$ cat src/rtl/keypad_pkg.sv
// Shared types and helpers for the keypad debounce front end.
package keypad_pkg;

    localparam int unsigned N_KEYS_DEF = 10;
    localparam int unsigned KEY_MAX_W  = 32;

    typedef enum logic [1:0] {
        IDLE     = 2'd0,
        DEBOUNCE = 2'd1,
        PRESSED  = 2'd2,
        RELEASE  = 2'd3
    } state_t;

    // Number of set bits in a key vector zero-extended to KEY_MAX_W.
    function automatic int unsigned popcount(input logic [KEY_MAX_W-1:0] v);
        int unsigned n;
        n = 0;
        for (int i = 0; i < KEY_MAX_W; i++) begin
            n += 32'(v[i]);
        end
        return n;
    endfunction

    function automatic logic is_onehot(input logic [KEY_MAX_W-1:0] v);
        return popcount(v) == 1;
    endfunction

endpackage

$ cat src/rtl/sync_2ff.sv
// Two-flop synchroniser for asynchronous level inputs.
module sync_2ff #(
    parameter int unsigned WIDTH = 1
) (
    input  logic             clk,
    input  logic             rst,
    input  logic [WIDTH-1:0] d,
    output logic [WIDTH-1:0] q
);

    logic [WIDTH-1:0] q1;

    always_ff @(posedge clk) begin
        if (rst) begin
            q1 <= '0;
            q  <= '0;
        end else begin
            q1 <= d;
            q  <= q1;
        end
    end

endmodule

$ cat src/rtl/keypad_debounce_pulse.sv
// Keypad front end: synchronise, debounce and emit one one-hot pulse per accepted press.
module keypad_debounce_pulse
    import keypad_pkg::*;
#(
    parameter int unsigned N_KEYS    = N_KEYS_DEF,
    parameter int unsigned DB_CYCLES = 4
) (
    input  logic              CLK,
    input  logic              RST,
    input  logic [N_KEYS-1:0] KeyIn,
    output logic [N_KEYS-1:0] Dec,
    output logic              Busy,
    output logic              MultiErr
);

    localparam int unsigned CNT_W = $clog2(DB_CYCLES) + 1;
    localparam logic [CNT_W-1:0] CNT_LAST = CNT_W'(DB_CYCLES - 1);

    logic [N_KEYS-1:0] q2;
    state_t            state;
    state_t            state_n;
    logic [CNT_W-1:0]  cnt;
    logic [CNT_W-1:0]  cnt_n;
    logic [N_KEYS-1:0] cand;
    logic [N_KEYS-1:0] cand_n;
    logic [N_KEYS-1:0] dec_n;
    logic              multi_err_n;
    logic              one_key;
    logic              many_keys;

    sync_2ff #(
        .WIDTH (N_KEYS)
    ) u_sync (
        .clk (CLK),
        .rst (RST),
        .d   (KeyIn),
        .q   (q2)
    );

    assign one_key   = is_onehot(KEY_MAX_W'(q2));
    assign many_keys = popcount(KEY_MAX_W'(q2)) > 1;

    // State, counter, candidate and registered outputs.
    always_ff @(posedge CLK) begin
        if (RST) begin
            state    <= IDLE;
            cnt      <= '0;
            cand     <= '0;
            Dec      <= '0;
            MultiErr <= 1'b0;
        end else begin
            state    <= state_n;
            cnt      <= cnt_n;
            cand     <= cand_n;
            Dec      <= dec_n;
            MultiErr <= multi_err_n;
        end
    end

    // Next-state and next-output decode; Dec and MultiErr default low every cycle.
    always_comb begin
        state_n     = state;
        cnt_n       = cnt;
        cand_n      = cand;
        dec_n       = '0;
        multi_err_n = 1'b0;
        case (state)
            IDLE: begin
                cnt_n = '0;
                if (one_key) begin
                    cand_n  = q2;
                    cnt_n   = CNT_W'(1);
                    state_n = DEBOUNCE;
                end else if (many_keys) begin
                    multi_err_n = 1'b1;
                end
            end
            DEBOUNCE: begin
                if (q2 != cand) begin
                    cnt_n   = '0;
                    state_n = IDLE;
                end else if (cnt == CNT_LAST) begin
                    dec_n   = cand;
                    state_n = PRESSED;
                end else begin
                    cnt_n = cnt + CNT_W'(1);
                end
            end
            PRESSED: begin
                // Added keys while held are ignored; only an all-clear starts release.
                if (q2 == '0) begin
                    cnt_n   = CNT_W'(1);
                    state_n = RELEASE;
                end
            end
            RELEASE: begin
                if (q2 != '0) begin
                    state_n = PRESSED;
                end else if (cnt == CNT_LAST) begin
                    cnt_n   = '0;
                    state_n = IDLE;
                end else begin
                    cnt_n = cnt + CNT_W'(1);
                end
            end
            default: begin
                cnt_n   = '0;
                state_n = IDLE;
            end
        endcase
    end

    assign Busy = (state != IDLE);

endmodule

$ cat config.mk
export PLATFORM = asap7
export DESIGN_NAME = keypad_debounce_pulse
export DESIGN_NICKNAME = d
export VERILOG_FILES = /design/src/rtl/keypad_pkg.sv /design/src/rtl/sync_2ff.sv /design/src/rtl/keypad_debounce_pulse.sv
export SDC_FILE = /design/constraint.sdc
export NUM_CORES = 1
export LEC_CHECK = 0
export ABC_CLOCK_PERIOD_IN_PS = 480
export BUFFER_PORTS_ARGS = -buffer_cell BUFx3_ASAP7_75t_R
export CAP_MARGIN = 30
export CORE_UTILIZATION = 50
export CORNER = TC
export DETAILED_ROUTE_END_ITERATION = 12
export GPL_ROUTABILITY_DRIVEN = 0
export GPL_TIMING_DRIVEN = 0
export PLACE_DENSITY = 0.74
export SYNTH_ARGS = -nofsm -noshare
export SYNTH_HDL_FRONTEND = slang
export SYNTH_SLANG_ARGS = --single-unit
$ cat constraint.sdc
# times in ps, capacitances in fF
create_clock -name CLK -period 480 [get_ports CLK]
set_clock_uncertainty 10 [all_clocks]
set_input_delay 48 -clock CLK [delete_from_list [all_inputs] [get_ports CLK]]
set_output_delay 48 -clock CLK [all_outputs]
set_load 2 [all_outputs]
# Yosys cells after proc, flatten, opt, wreduce, memory -nomap -nowiden
# Cells that the tools add are included.
# word_totals
reg_bits	46
input_bits	12
out_inout_bits	12
wordCells	57
# classes
addsub	10
n_lt_le_gt_ge	1
n_eq_ne	12
muxes	15
bitwise	3
reduce_logical	9
# op_table
op	n
$eq 32x1->1 const B	1
$mux 3	5
$mux 2	6
$pmux 3 s4	1
$add 9x1->10	1
$gt 10x1->1 const B	1
$logic_not 10->1	1
$ne 10x10->1	1
$reduce_bool 10->1	1
$add 8x1->9	1
$ne 3x3->1 const B	3
$add 7x1->8	1
$pmux 2 s4	1
$add 6x1->7	1
$add 5x1->6	1
$ne 2x2->1 const B	3
$add 4x1->5	1
$add 3x1->4	1
$eq 2x2->1 const B	2
$reduce_and 4->1	1
$reduce_or 4->1	1
$add 2x1->3	1
$add 3x1->3 const B	1
$eq 3x2->1 const B	1
9 further kinds	12

# Depth between registers and ports, before layout
# Gate-level depths: netlist of the first run.
# depth
ltp_word	12
mapped_depth	10
ltp_nobuf	9

# Cells and area by module
# From an unflattened synthesis of the first run, not the netlist that was laid out.
# unflattened
cells_unflattened	199
area_unflattened_um2	28.693
# by_module_without_submodules
mod	instances	cells_each	area_per_inst_um2	seq_area_each_um2
keypad_debounce_pulse	1	147	19.756	7.582
sync_2ff	1	52	8.938	5.832

# Least setup slack after synthesis of the first run
# OpenSTA, ideal clock, no wires.
# synth_timing
path_type	register -> register
startpoint	register u_sync.q[1]
endpoint	register cand[1]
setup_time_ps	20.1
arrival_ps	419.5
t_required_ps	449.9
path_slack_ps	30.4
stages_incl_launch_ff	11
n_path_buf	1
synth_period_minus_slack_ps	449.6
path_cell_list	DFFHQNx1 INVx1 FAx1 FAx1 INVx1 FAx1 XOR2x2 OR3x1 BUFx2 NAND2x1 OA211x2
# synth_via
elab_chain_cells	11
# synth_lines
item	line	text
from (decl)	sync_2ff.sv:8	output logic [WIDTH-1:0] q
from (signal assigned)	sync_2ff.sv:19	q <= q1;
$add 1x1->2	keypad_pkg.sv:19	n += 32'(v[i]);
$add 2x1->3	keypad_pkg.sv:19	
$add 3x1->4	keypad_pkg.sv:19	
$add 4x1->5	keypad_pkg.sv:19	
$add 5x1->6	keypad_pkg.sv:19	
$add 6x1->7	keypad_pkg.sv:19	
$add 7x1->8	keypad_pkg.sv:19	
$add 8x1->9	keypad_pkg.sv:19	
$add 9x1->10	keypad_pkg.sv:19	
$eq 32x1->1	keypad_pkg.sv:25	return popcount(v) == 1;
$reduce_and 2->1 (no source line)	--	
to (signal assigned)	keypad_debounce_pulse.sv:54	cand <= cand_n;
to (decl)	keypad_debounce_pulse.sv:24	logic [N_KEYS-1:0] cand;
# Parallel ways exist; a longest one is shown, timed or not.
# A chain may end at the register's enable or synchronous reset.

# Worst setup path in the final report of the first run
# layout_timing
startpoint	register u_sync.q[0]
endpoint	register cand[9]
# layout_via
elab_chain_cells	11
# layout_lines
item	line
$add 1x1->2	keypad_pkg.sv:19
$add 2x1->3	keypad_pkg.sv:19
$add 3x1->4	keypad_pkg.sv:19
$add 4x1->5	keypad_pkg.sv:19
$add 5x1->6	keypad_pkg.sv:19
$add 6x1->7	keypad_pkg.sv:19
$add 7x1->8	keypad_pkg.sv:19
$add 8x1->9	keypad_pkg.sv:19
$add 9x1->10	keypad_pkg.sv:19
$eq 32x1->1	keypad_pkg.sv:25
$reduce_and 2->1 (no source line)	--
# No other way between the ends.

==> impl_metrics.yaml, run 1 <==
outcome:
  status: "completed"
clock_tree:
  numCtsBuffers: 5
  max-clock-path-buffers: 2
  htree_levels: 2
  worstSkewPairLatency_ps: 57
  path_clk_slew_ps: 42
  cts-root-buf: "BUFx2"
  clock-sinks: 46
  cts_tree: "done"
yosys:
  synth-simple-area-share: 0.213
  yosys_warnings: 1
  synthTopCellsByArea: "DFFHQNx1 49%, NOR2x1 6.7%, XOR2x2 5.3%"
  synth_top_area_frac: 0.493
  synth_comb_area_leader: "simple AND/OR/NAND/NOR gates"
  yosys.area.top_type: "DFFHQNx1"
  netlist_area_um2: 27.2
  synth_seq_cells: 46
  synth_fa_ha_area_frac: 0.0375
  ys_types: 26
  syn-instance-count: 191
  synthArstFlopShare: 0
  synth_nets: 208
  synthXorXnorAreaFrac: 0.0648
  postSynthAreaPerCell_um2: 0.143
  synth_compound_area_frac: 0.116
  ys.flop_type: "DFFHQNx1"
  yosysSeqAreaShare: 0.493
global_route:
  grt_pass1_wl_um: 656
  grt_max_degree: 15
  grt_util_all_layers: 0.0585
  overflow: 0
  grt_pass1_vias: 1523
timing:
  fin_crit_sh: 0.949
  setup_violations: 0
  max_slew.worst_pin.slew_ps: 63.9
  finalHoldViolations: 0
  slew_violations: 0
  fin_tns_setup_ps: 0
  maxSlewHeadroom: 0.800
  timing.fmax_mhz: 2200
  rsz0062_at_grt: "false"
  period_minus_slack_ps: 455
power:
  vdd_drop_max_uv: 1680
  power_density_nw_per_um2: 8850
  p_leak_nw: 27.8
route:
  via_per_inst: 5.43
  ant_nets: 0
  wl_per_cell_um: 1.27
  vias: 1574
  drcViolationCount: 0
  drt_iter0_drc: 59
  first_pass_iters: 3
  wl_um: 369
layout:
  final_layout_size_suffix_gt1_frac: 0.386
  finalNetCount: 252
  final_area_um2: 32.8
  layout_commonest_cell: "DFFHQNx1"
  diodes: 0
  layout_common_cells: "46 x DFFHQNx1, 31 x INVx1, 27 x BUFx3"
  syn2layout_area_growth_pct: 20.6
critical_path:
  cp_cell_sequence: "INVx1 -> FAx1 -> FAx1 -> INVx1 -> FAx1 -> XOR2x2 -> OR3x1 -> BUFx3 -> NAND2x1 -> OA211x2"
  cp_slowest_cell: "DFFHQNx1"
  worstRegToRegCells: 10
  cpPeakStageDelay_ps: 66
  path_max_fanout: 10
  cp_data_arrival_time_ps: 491
  cp-end-kind: "register"
  required_ps: 516
  startpoint_type: "register"
  criticalPathCategory: "register to register"
  timing.critical_path.mode_cell: "FAx1"
die:
  io_pins: 24
  coreArea_um2: 53.5
  chipHeight_um: 9.38
  die_w_um: 9.38
  die-area_um2: 88.0
  num_rows: 27
  start_util: 0.509
job:
  maxCapViolCount: 0
worst_hold_path:
  hold_depth: 3
  min_path_type: "primary input to register"
place:
  port_buffers: 22
  hpwl_um: 279
  postPlaceCellArea_um2: 30.7
==> final timing paths <==
kind,start,to,slack (ps)
max reg2reg,u_sync.q[0]$_SDFF_PP0_,cand[9]$_SDFFE_PP0P_,25
min reg2reg,u_sync.q1[0]$_SDFF_PP0_,u_sync.q[0]$_SDFF_PP0_,37
max,u_sync.q[0]$_SDFF_PP0_,cand[9]$_SDFFE_PP0P_,25
min,RST,state[0]$_SDFFE_PP0P_,3
==> per-layer routing <==
metal  up-vias  GRT usage  wire length, um
M1         678          -                -
M3          56      0.115              184
M2         831      0.120              137
M6           0          0                0
M5           0     0.0206                9
M4           9     0.0305               36
M7           -          0                0
==> layout make-up <==
cell class | instances | area, um^2
fillers | 273 | 20.7
clock inverters | 1 | 0.0729
clock buffers | 7 | 0.875
plain buffers | 8 | 0.744
inverters | 31 | 1.36
flip-flops and latches | 46 | 13.4
well taps | 54 | 1.57
repair buffers | 37 | 3.08
multi-input cells | 106 | 11.7
==> through the flow <==
| stage | std cells | util | setup slack (ps) | power [mW] | hold slack (ps) |
|---|---|---|---|---|---|
| after floorplan | 191 | - | 30.4 | 0.211 | 38.0 |
| after global placement | 267 | 0.574 | 3.83 | 0.221 | 38.4 |
| after detailed placement | 267 | 0.574 | 3.46 | 0.222 | 38.5 |
| after CTS | 286 | 0.607 | 1.47 | 0.289 | 1.82 |
| after global routing | 290 | 0.614 | 3.59 | 0.300 | 0.346 |
| final | 290 | 0.614 | 24.6 | 0.291 | 2.59 |
==> flip-flops by register name, indices dropped and copies added (netlist names) <==
| signal | cells |
|---|---|
| cnt | 3 |
| cand | 10 |
| MultiErr | 1 |
| u_sync.q | 10 |
| state | 2 |
| u_sync.q1 | 10 |
| Dec | 10 |
==> power by group <==
group	leakage (nW)	switching, mW	internal [mW]
clock	1.20	0.0363	0.0341
combinational	16.4	0.0335	0.0432
sequential	10.3	0.0125	0.131
==> worst max-delay path: cells and delay by family (launching register included) <==
kind | cells | cell delay, ps
AO/OA/AOI/OAI | 1 | 28
flip-flops | 1 | 66
buffers and inverters | 3 | 74
AND/OR/NAND/NOR | 2 | 52
adder cells (fa/ha/maj) | 3 | 176
XOR/XNOR | 1 | 38
==> cell families (layout without fill, tap and decap cells) <==
logic type,Yosys count,count (layout)
compound gates,26,26
buf+inv,39,84
simple gates,64,64
fa+ha+maj,5,5
flops,46,46
xor+xnor,11,11
==> synthesized netlist by cell type (all sizes together), types with 5 or more instances <==
cell type	number
FA	5
NOR2	21
XOR2	9
AO21	5
DFFHQN	46
OR3	7
OA211	11
NAND2	14
INV	31
BUF	8
AND2	11
==> what timing repair did <==
action                                  CTS  global route
endpoints found under the setup margin    0            10
hold endpoints to repair                 14             0
setup buffers                             0             4
resized for setup                         0             1
hold buffers                             11             0
Power figures use the tool's default switching activity.
==> run 2, diff against run 1 <==
--- a/config.mk
+++ b/config.mk
@@ -5,6 +5,7 @@
 export SDC_FILE = /design/constraint.sdc
 export NUM_CORES = 1
 export LEC_CHECK = 0
+export ABC_AREA = 1
 export ABC_CLOCK_PERIOD_IN_PS = 480
 export BUFFER_PORTS_ARGS = -buffer_cell BUFx3_ASAP7_75t_R
 export CAP_MARGIN = 30
@@ -13,7 +14,7 @@
 export DETAILED_ROUTE_END_ITERATION = 12
 export GPL_ROUTABILITY_DRIVEN = 0
 export GPL_TIMING_DRIVEN = 0
-export PLACE_DENSITY = 0.74
+export PLACE_DENSITY = 0.73
 export SYNTH_ARGS = -nofsm -noshare
 export SYNTH_HDL_FRONTEND = slang
 export SYNTH_SLANG_ARGS = --single-unit
==> impl_metrics.yaml, run 2 <==
outcome:
  status: "completed"
die:
  coreArea_um2: 63.0
  io_pins: 24
  die-area_um2: 102
  die_w_um: 10.1
  start_util: 0.520
  chipHeight_um: 10.1
  num_rows: 29
yosys:
  ys.flop_type: "DFFHQNx1"
  synth_nets: 251
  ys_types: 30
  synthTopCellsByCount: "46 x DFFHQNx1, 34 x INVx1, 27 x NAND2x1"
  synth_seq_cells: 46
  synthArstFlopShare: 0
  yosysMostFrequentCell: "DFFHQNx1"
  netlist_area_um2: 32.8
  postSynthAreaPerCell_um2: 0.140
  yosysSeqAreaShare: 0.409
  yosys_warnings: 1
  yosys.area.top_type: "DFFHQNx1"
  synthTopCellsByArea: "DFFHQNx1 41%, NAND2x1 7.2%, NOR3x1 5.9%"
  syn-instance-count: 234
  synth_top_area_frac: 0.409
route:
  drcViolationCount: 0
  vias: 1839
  wl_um: 443
  first_pass_iters: 2
  drt_iter0_drc: 23
  wl_per_cell_um: 1.31
  ant_nets: 0
  via_per_inst: 5.42
timing:
  finalHoldViolations: 0
  maxSlewHeadroom: 0.750
  max_slew.worst_pin.slew_ps: 80.0
  period_minus_slack_ps: 460
  rsz0062_at_grt: "false"
  fin_crit_sh: 0.959
  timing.fmax_mhz: 2170
  layout_setup_ws_ps: 19.6
  holdWs_ps: 7.60
  setup_violations: 0
  slew_violations: 0
critical_path:
  cpPeakStageDelay_ps: 68
  timing.critical_path.mode_cell: "FAx1"
  startpoint_type: "register"
  cp_slowest_cell: "FAx1"
  criticalPathCategory: "register to register"
  cp_cell_sequence: "INVx2 -> FAx1 -> FAx1 -> INVx1 -> FAx1 -> BUFx3 -> NOR2x2 -> OR3x1 -> BUFx6f -> OAI21x1 -> NOR2x1 -> NOR2x2"
  cp_data_arrival_time_ps: 496
  path_max_fanout: 10
  required_ps: 516
  cp-end-kind: "register"
global_route:
  grt_pass1_wl_um: 770
  grt_util_all_layers: 0.0600
  overflow: 0
  grt_max_degree: 16
  grt_pass1_vias: 1817
clock_tree:
  numCtsBuffers: 5
  clock-sinks: 46
  cts-root-buf: "BUFx2"
  path_clk_slew_ps: 44
  max-clock-path-buffers: 2
  worstSkewPairLatency_ps: 57
  htree_levels: 2
  cts_tree: "done"
place:
  dp.cells: 314
  hpwl_um: 352
  postPlaceCellArea_um2: 36.4
  dpl_worst_slack_ps: -22.8
  port_buffers: 22
layout:
  syn2layout_area_growth_pct: 19.0
  layout_common_cells: "44 x DFFHQNx1, 31 x INVx1, 30 x BUFx3"
  finalNetCount: 297
  layout_commonest_cell: "DFFHQNx1"
  final_cells: 339
  fillers: 327
  final_layout_size_suffix_gt1_frac: 0.395
  diodes: 0
  final_area_um2: 39.0
power:
  p_leak_nw: 32.4
  vdd_drop_max_uv: 2690
  finalPower_uw: 425
  power_density_nw_per_um2: 10900
job:
  maxCapViolCount: 0
worst_hold_path:
  min_path_type: "primary input to register"
run 2: layer usage:
| layer | global-route usage | share of wire | routed length (um) |
|---|---|---|---|
| M3 | 0.132 | 0.54 | 238 |
| M2 | 0.117 | 0.37 | 163 |
| M7 | 0 | 0 | 0 |
| M6 | 0 | 0 | 0 |
| M5 | 0.0161 | 0.020 | 9 |
| M4 | 0.0260 | 0.072 | 32 |
run 2: layout make-up:
type                            count  area [um^2]  share of cell area
Clock inverter                      1        0.102             0.00262
Timing Repair Buffer               39         3.25              0.0834
Multi-Input combinational cell    142         16.9               0.433
Inverter                           37         1.71              0.0437
Tap cell                           58         1.69              0.0434
Clock buffer                        7         1.01              0.0258
Sequential cell                    46         13.4               0.345
Buffer                              9        0.904              0.0232
run 2: final timing paths:
kind,from,end,slack (ps),cells after the start
setup reg to reg,u_sync.q[1]$_SDFF_PP0_,cnt[0]$_SDFFE_PP0P_,20,12
hold / removal,KeyIn[6],u_sync.q1[6]$_SDFF_PP0_,8,3
hold reg to reg,u_sync.q1[7]$_SDFF_PP0_,u_sync.q[7]$_SDFF_PP0_,33,1
setup / recovery,u_sync.q[1]$_SDFF_PP0_,cnt[0]$_SDFFE_PP0P_,20,12
run 2: kinds of logic after synthesis:
group                      synth area share
adders and majority gates            0.0312
and+or+nand+nor                       0.304
buffers and inverters                0.0765
AOI/OAI and AO/OA                     0.109
DFF                                   0.409
xor gates and xnor gates             0.0694
run 2: what timing repair did:
| item | in CTS | in global routing |
|---|---|---|
| hold buffers | 11 | 0 |
| gates cloned | 0 | 0 |
| setup endpoints to repair | 11 | 10 |
| setup buffers | 3 | 3 |
| pin swaps | 3 | 3 |
| resized for setup | 0 | 8 |
| endpoints found under the hold margin | 14 | 0 |
run 2: power by group:
part | leakage [nW] | internal, mW | switching (mW)
logic | 20.5 | 0.0848 | 0.0987
registers | 10.4 | 0.140 | 0.0223
clock network | 1.49 | 0.0413 | 0.0384
run 2: through the flow:
step,setup TNS [ps],utilization
floorplan,0,-
finish,0,0.619
global placement,-154,0.577
CTS,0,0.612
global route,0,0.619
detailed placement,-219,0.577
run 2: critical path: cells and delay by family (launching register included):
kind,cells,cell delay (ps)
buffers and inverters,4,96
adders and majority gates,3,179
DFF,1,67
and+or+nand+nor,4,82
AOI/OAI and AO/OA,1,12
==> run 3, diff against run 2 <==
--- a/config.mk
+++ b/config.mk
@@ -11,10 +11,13 @@
 export CAP_MARGIN = 30
 export CORE_UTILIZATION = 50
 export CORNER = TC
+export CTS_BUF_LIST = BUFx4_ASAP7_75t_R BUFx8_ASAP7_75t_R
 export DETAILED_ROUTE_END_ITERATION = 12
 export GPL_ROUTABILITY_DRIVEN = 0
 export GPL_TIMING_DRIVEN = 0
 export PLACE_DENSITY = 0.73
 export SYNTH_ARGS = -nofsm -noshare
 export SYNTH_HDL_FRONTEND = slang
+export SYNTH_HIERARCHICAL = 1
+export SYNTH_MINIMUM_KEEP_SIZE = 0
 export SYNTH_SLANG_ARGS = --single-unit
==> impl_metrics.yaml, run 3 <==
outcome:
  status: "completed"
route:
  drcViolationCount: 0
  vias: 1901
  wl_m4_um: 36
  wl_per_cell_um: 1.21
  ant_nets: 0
  drt_iter0_drc: 37
  route.m3.wl_um: 237
  via_per_inst: 5.11
  wl_m2_um: 167
  first_pass_iters: 3
  wl_um: 450
yosys:
  postSynthAreaPerCell_um2: 0.130
  ys_types: 27
  synthArstFlopShare: 0
  yosys_warnings: 33
  synthTopCellsByCount: "56 x INVx1, 46 x DFFHQNx1, 46 x NOR2x1"
  yosys.area.top_type: "DFFHQNx1"
  yosysSeqAreaShare: 0.399
  synth_nets: 276
  syn-instance-count: 259
  ys.flop_type: "DFFHQNx1"
  yosysMostFrequentCell: "INVx1"
  synthTopCellsByArea: "DFFHQNx1 40%, NOR2x1 12%, INVx1 7.3%"
  netlist_area_um2: 33.6
  synth_seq_cells: 46
  synth_top_area_frac: 0.399
place:
  dpl_worst_slack_ps: -34.9
  port_buffers: 23
  hpwl_um: 354
  postPlaceCellArea_um2: 37.4
  dp.cells: 342
die:
  die_w_um: 10.2
  io_pins: 24
  die-area_um2: 104
  coreArea_um2: 66.0
  chipHeight_um: 10.2
  start_util: 0.509
  num_rows: 30
global_route:
  grt_busiest_layer: "M3"
  grt_pass1_wl_um: 785
  use_m4: 0.0282
  use_m2: 0.123
  grt_pass1_vias: 1858
  grt_max_degree: 15
  overflow: 0
  grtUsagem3: 0.129
  grt_util_all_layers: 0.0608
job:
  maxCapViolCount: 0
layout:
  layout_commonest_cell: "INVx1"
  final_area_um2: 40.1
  final_layout_size_suffix_gt1_frac: 0.381
  finalNetCount: 328
  diodes: 0
  layout_common_cells: "48 x INVx1, 46 x DFFHQNx1, 46 x NOR2x1"
  final_cells: 372
  syn2layout_area_growth_pct: 19.4
  utilization: 0.608
critical_path:
  cp_data_arrival_time_ps: 497
  criticalPathCategory: "register to register"
  startpoint_type: "register"
  required_ps: 515
  path_max_fanout: 5
  cp-end-kind: "register"
power:
  power_density_nw_per_um2: 10200
  vdd_drop_max_uv: 2040
  finalPower_uw: 409
  p_leak_nw: 35.3
timing:
  slew_violations: 0
  maxSlewHeadroom: 0.781
  period_minus_slack_ps: 462
  fin_crit_sh: 0.963
  finalHoldViolations: 0
  fin_tns_setup_ps: 0
  rsz0062_at_grt: "true"
  max_slew.worst_pin.slew_ps: 70.2
  layout_setup_ws_ps: 17.6
  holdWs_ps: 9.64
  timing.fmax_mhz: 2160
  setup_violations: 0
clock_tree:
  htree_levels: 2
  max-clock-path-buffers: 2
  cts-root-buf: "BUFx4"
  clock-sinks: 46
  path_clk_slew_ps: 26
  cts_tree: "done"
  numCtsBuffers: 5
  worstSkewPairLatency_ps: 57
worst_hold_path:
  min_path_type: "primary input to register"
-- run 3: logic make-up (layout without fill, tap and decap cells) --
| logic type | count (synthesis) | in the layout | synth area share |
|---|---|---|---|
| buffers and inverters | 67 | 120 | 0.115 |
| flip-flops | 46 | 46 | 0.399 |
| XOR/XNOR | 7 | 7 | 0.0343 |
| AO/OA/AOI/OAI | 29 | 29 | 0.101 |
| adder cells (fa/ha/maj) | 5 | 5 | 0.0304 |
| AND/OR/NAND/NOR | 105 | 105 | 0.321 |
-- run 3: worst paths after layout --
check	from	endpoint	slack [ps]	depth (start not counted)
min	KeyIn[1]	u_sync/q1[1]$_SDFF_PP0_	10	4
min reg2reg	u_sync/q1[8]$_SDFF_PP0_	u_sync/q[8]$_SDFF_PP0_	38	1
max reg2reg	u_sync/q[1]$_SDFF_PP0_	cand[3]$_SDFFE_PP0P_	18	12
max	u_sync/q[1]$_SDFF_PP0_	cand[3]$_SDFFE_PP0P_	18	12
-- run 3: worst max-delay path, cell delays in order (launching register included) --
cell and delay, ps:
DFFHQNx1 56, INVx2 18, FAx1 68, FAx1 52, INVx1 22, FAx1 53, AND2x2 31, OR3x1 31
NOR2x1 24, NAND2x2 18, BUFx6f 25, NAND2x1 11, OA211x2 29
-- run 3: where the power goes --
| part | internal [mW] | leakage, nW | switching (mW) |
|---|---|---|---|
| Combinational | 0.0848 | 24.1 | 0.101 |
| Sequential | 0.140 | 10.3 | 0.0225 |
| Clock | 0.0245 | 0.895 | 0.0360 |
-- run 3: layout make-up --
cell class | count | area [um^2]
Timing Repair Buffer | 45 | 3.81
Clock buffer | 6 | 0.612
Tap cell | 60 | 1.75
Inverter | 58 | 2.71
Multi-Input combinational cell | 146 | 16.4
Sequential cell | 46 | 13.4
Buffer | 9 | 1.30
Fill cell | 321 | 25.9
Clock inverter | 2 | 0.160
-- run 3: metal layers --
layer  up-vias  share of wire
M1         851              -
M2         976           0.37
M3          64           0.53
M4          10          0.080
M5           0          0.018
M6           0              0
M7           -              0
-- run 3: repair_timing --
action	4_1_cts	5_1_grt
endpoints found under the setup margin	13	12
pin swaps	3	8
hold endpoints to repair	11	0
gates cloned	0	1
setup buffers	2	8
hold buffers	11	0
resized for setup	6	7
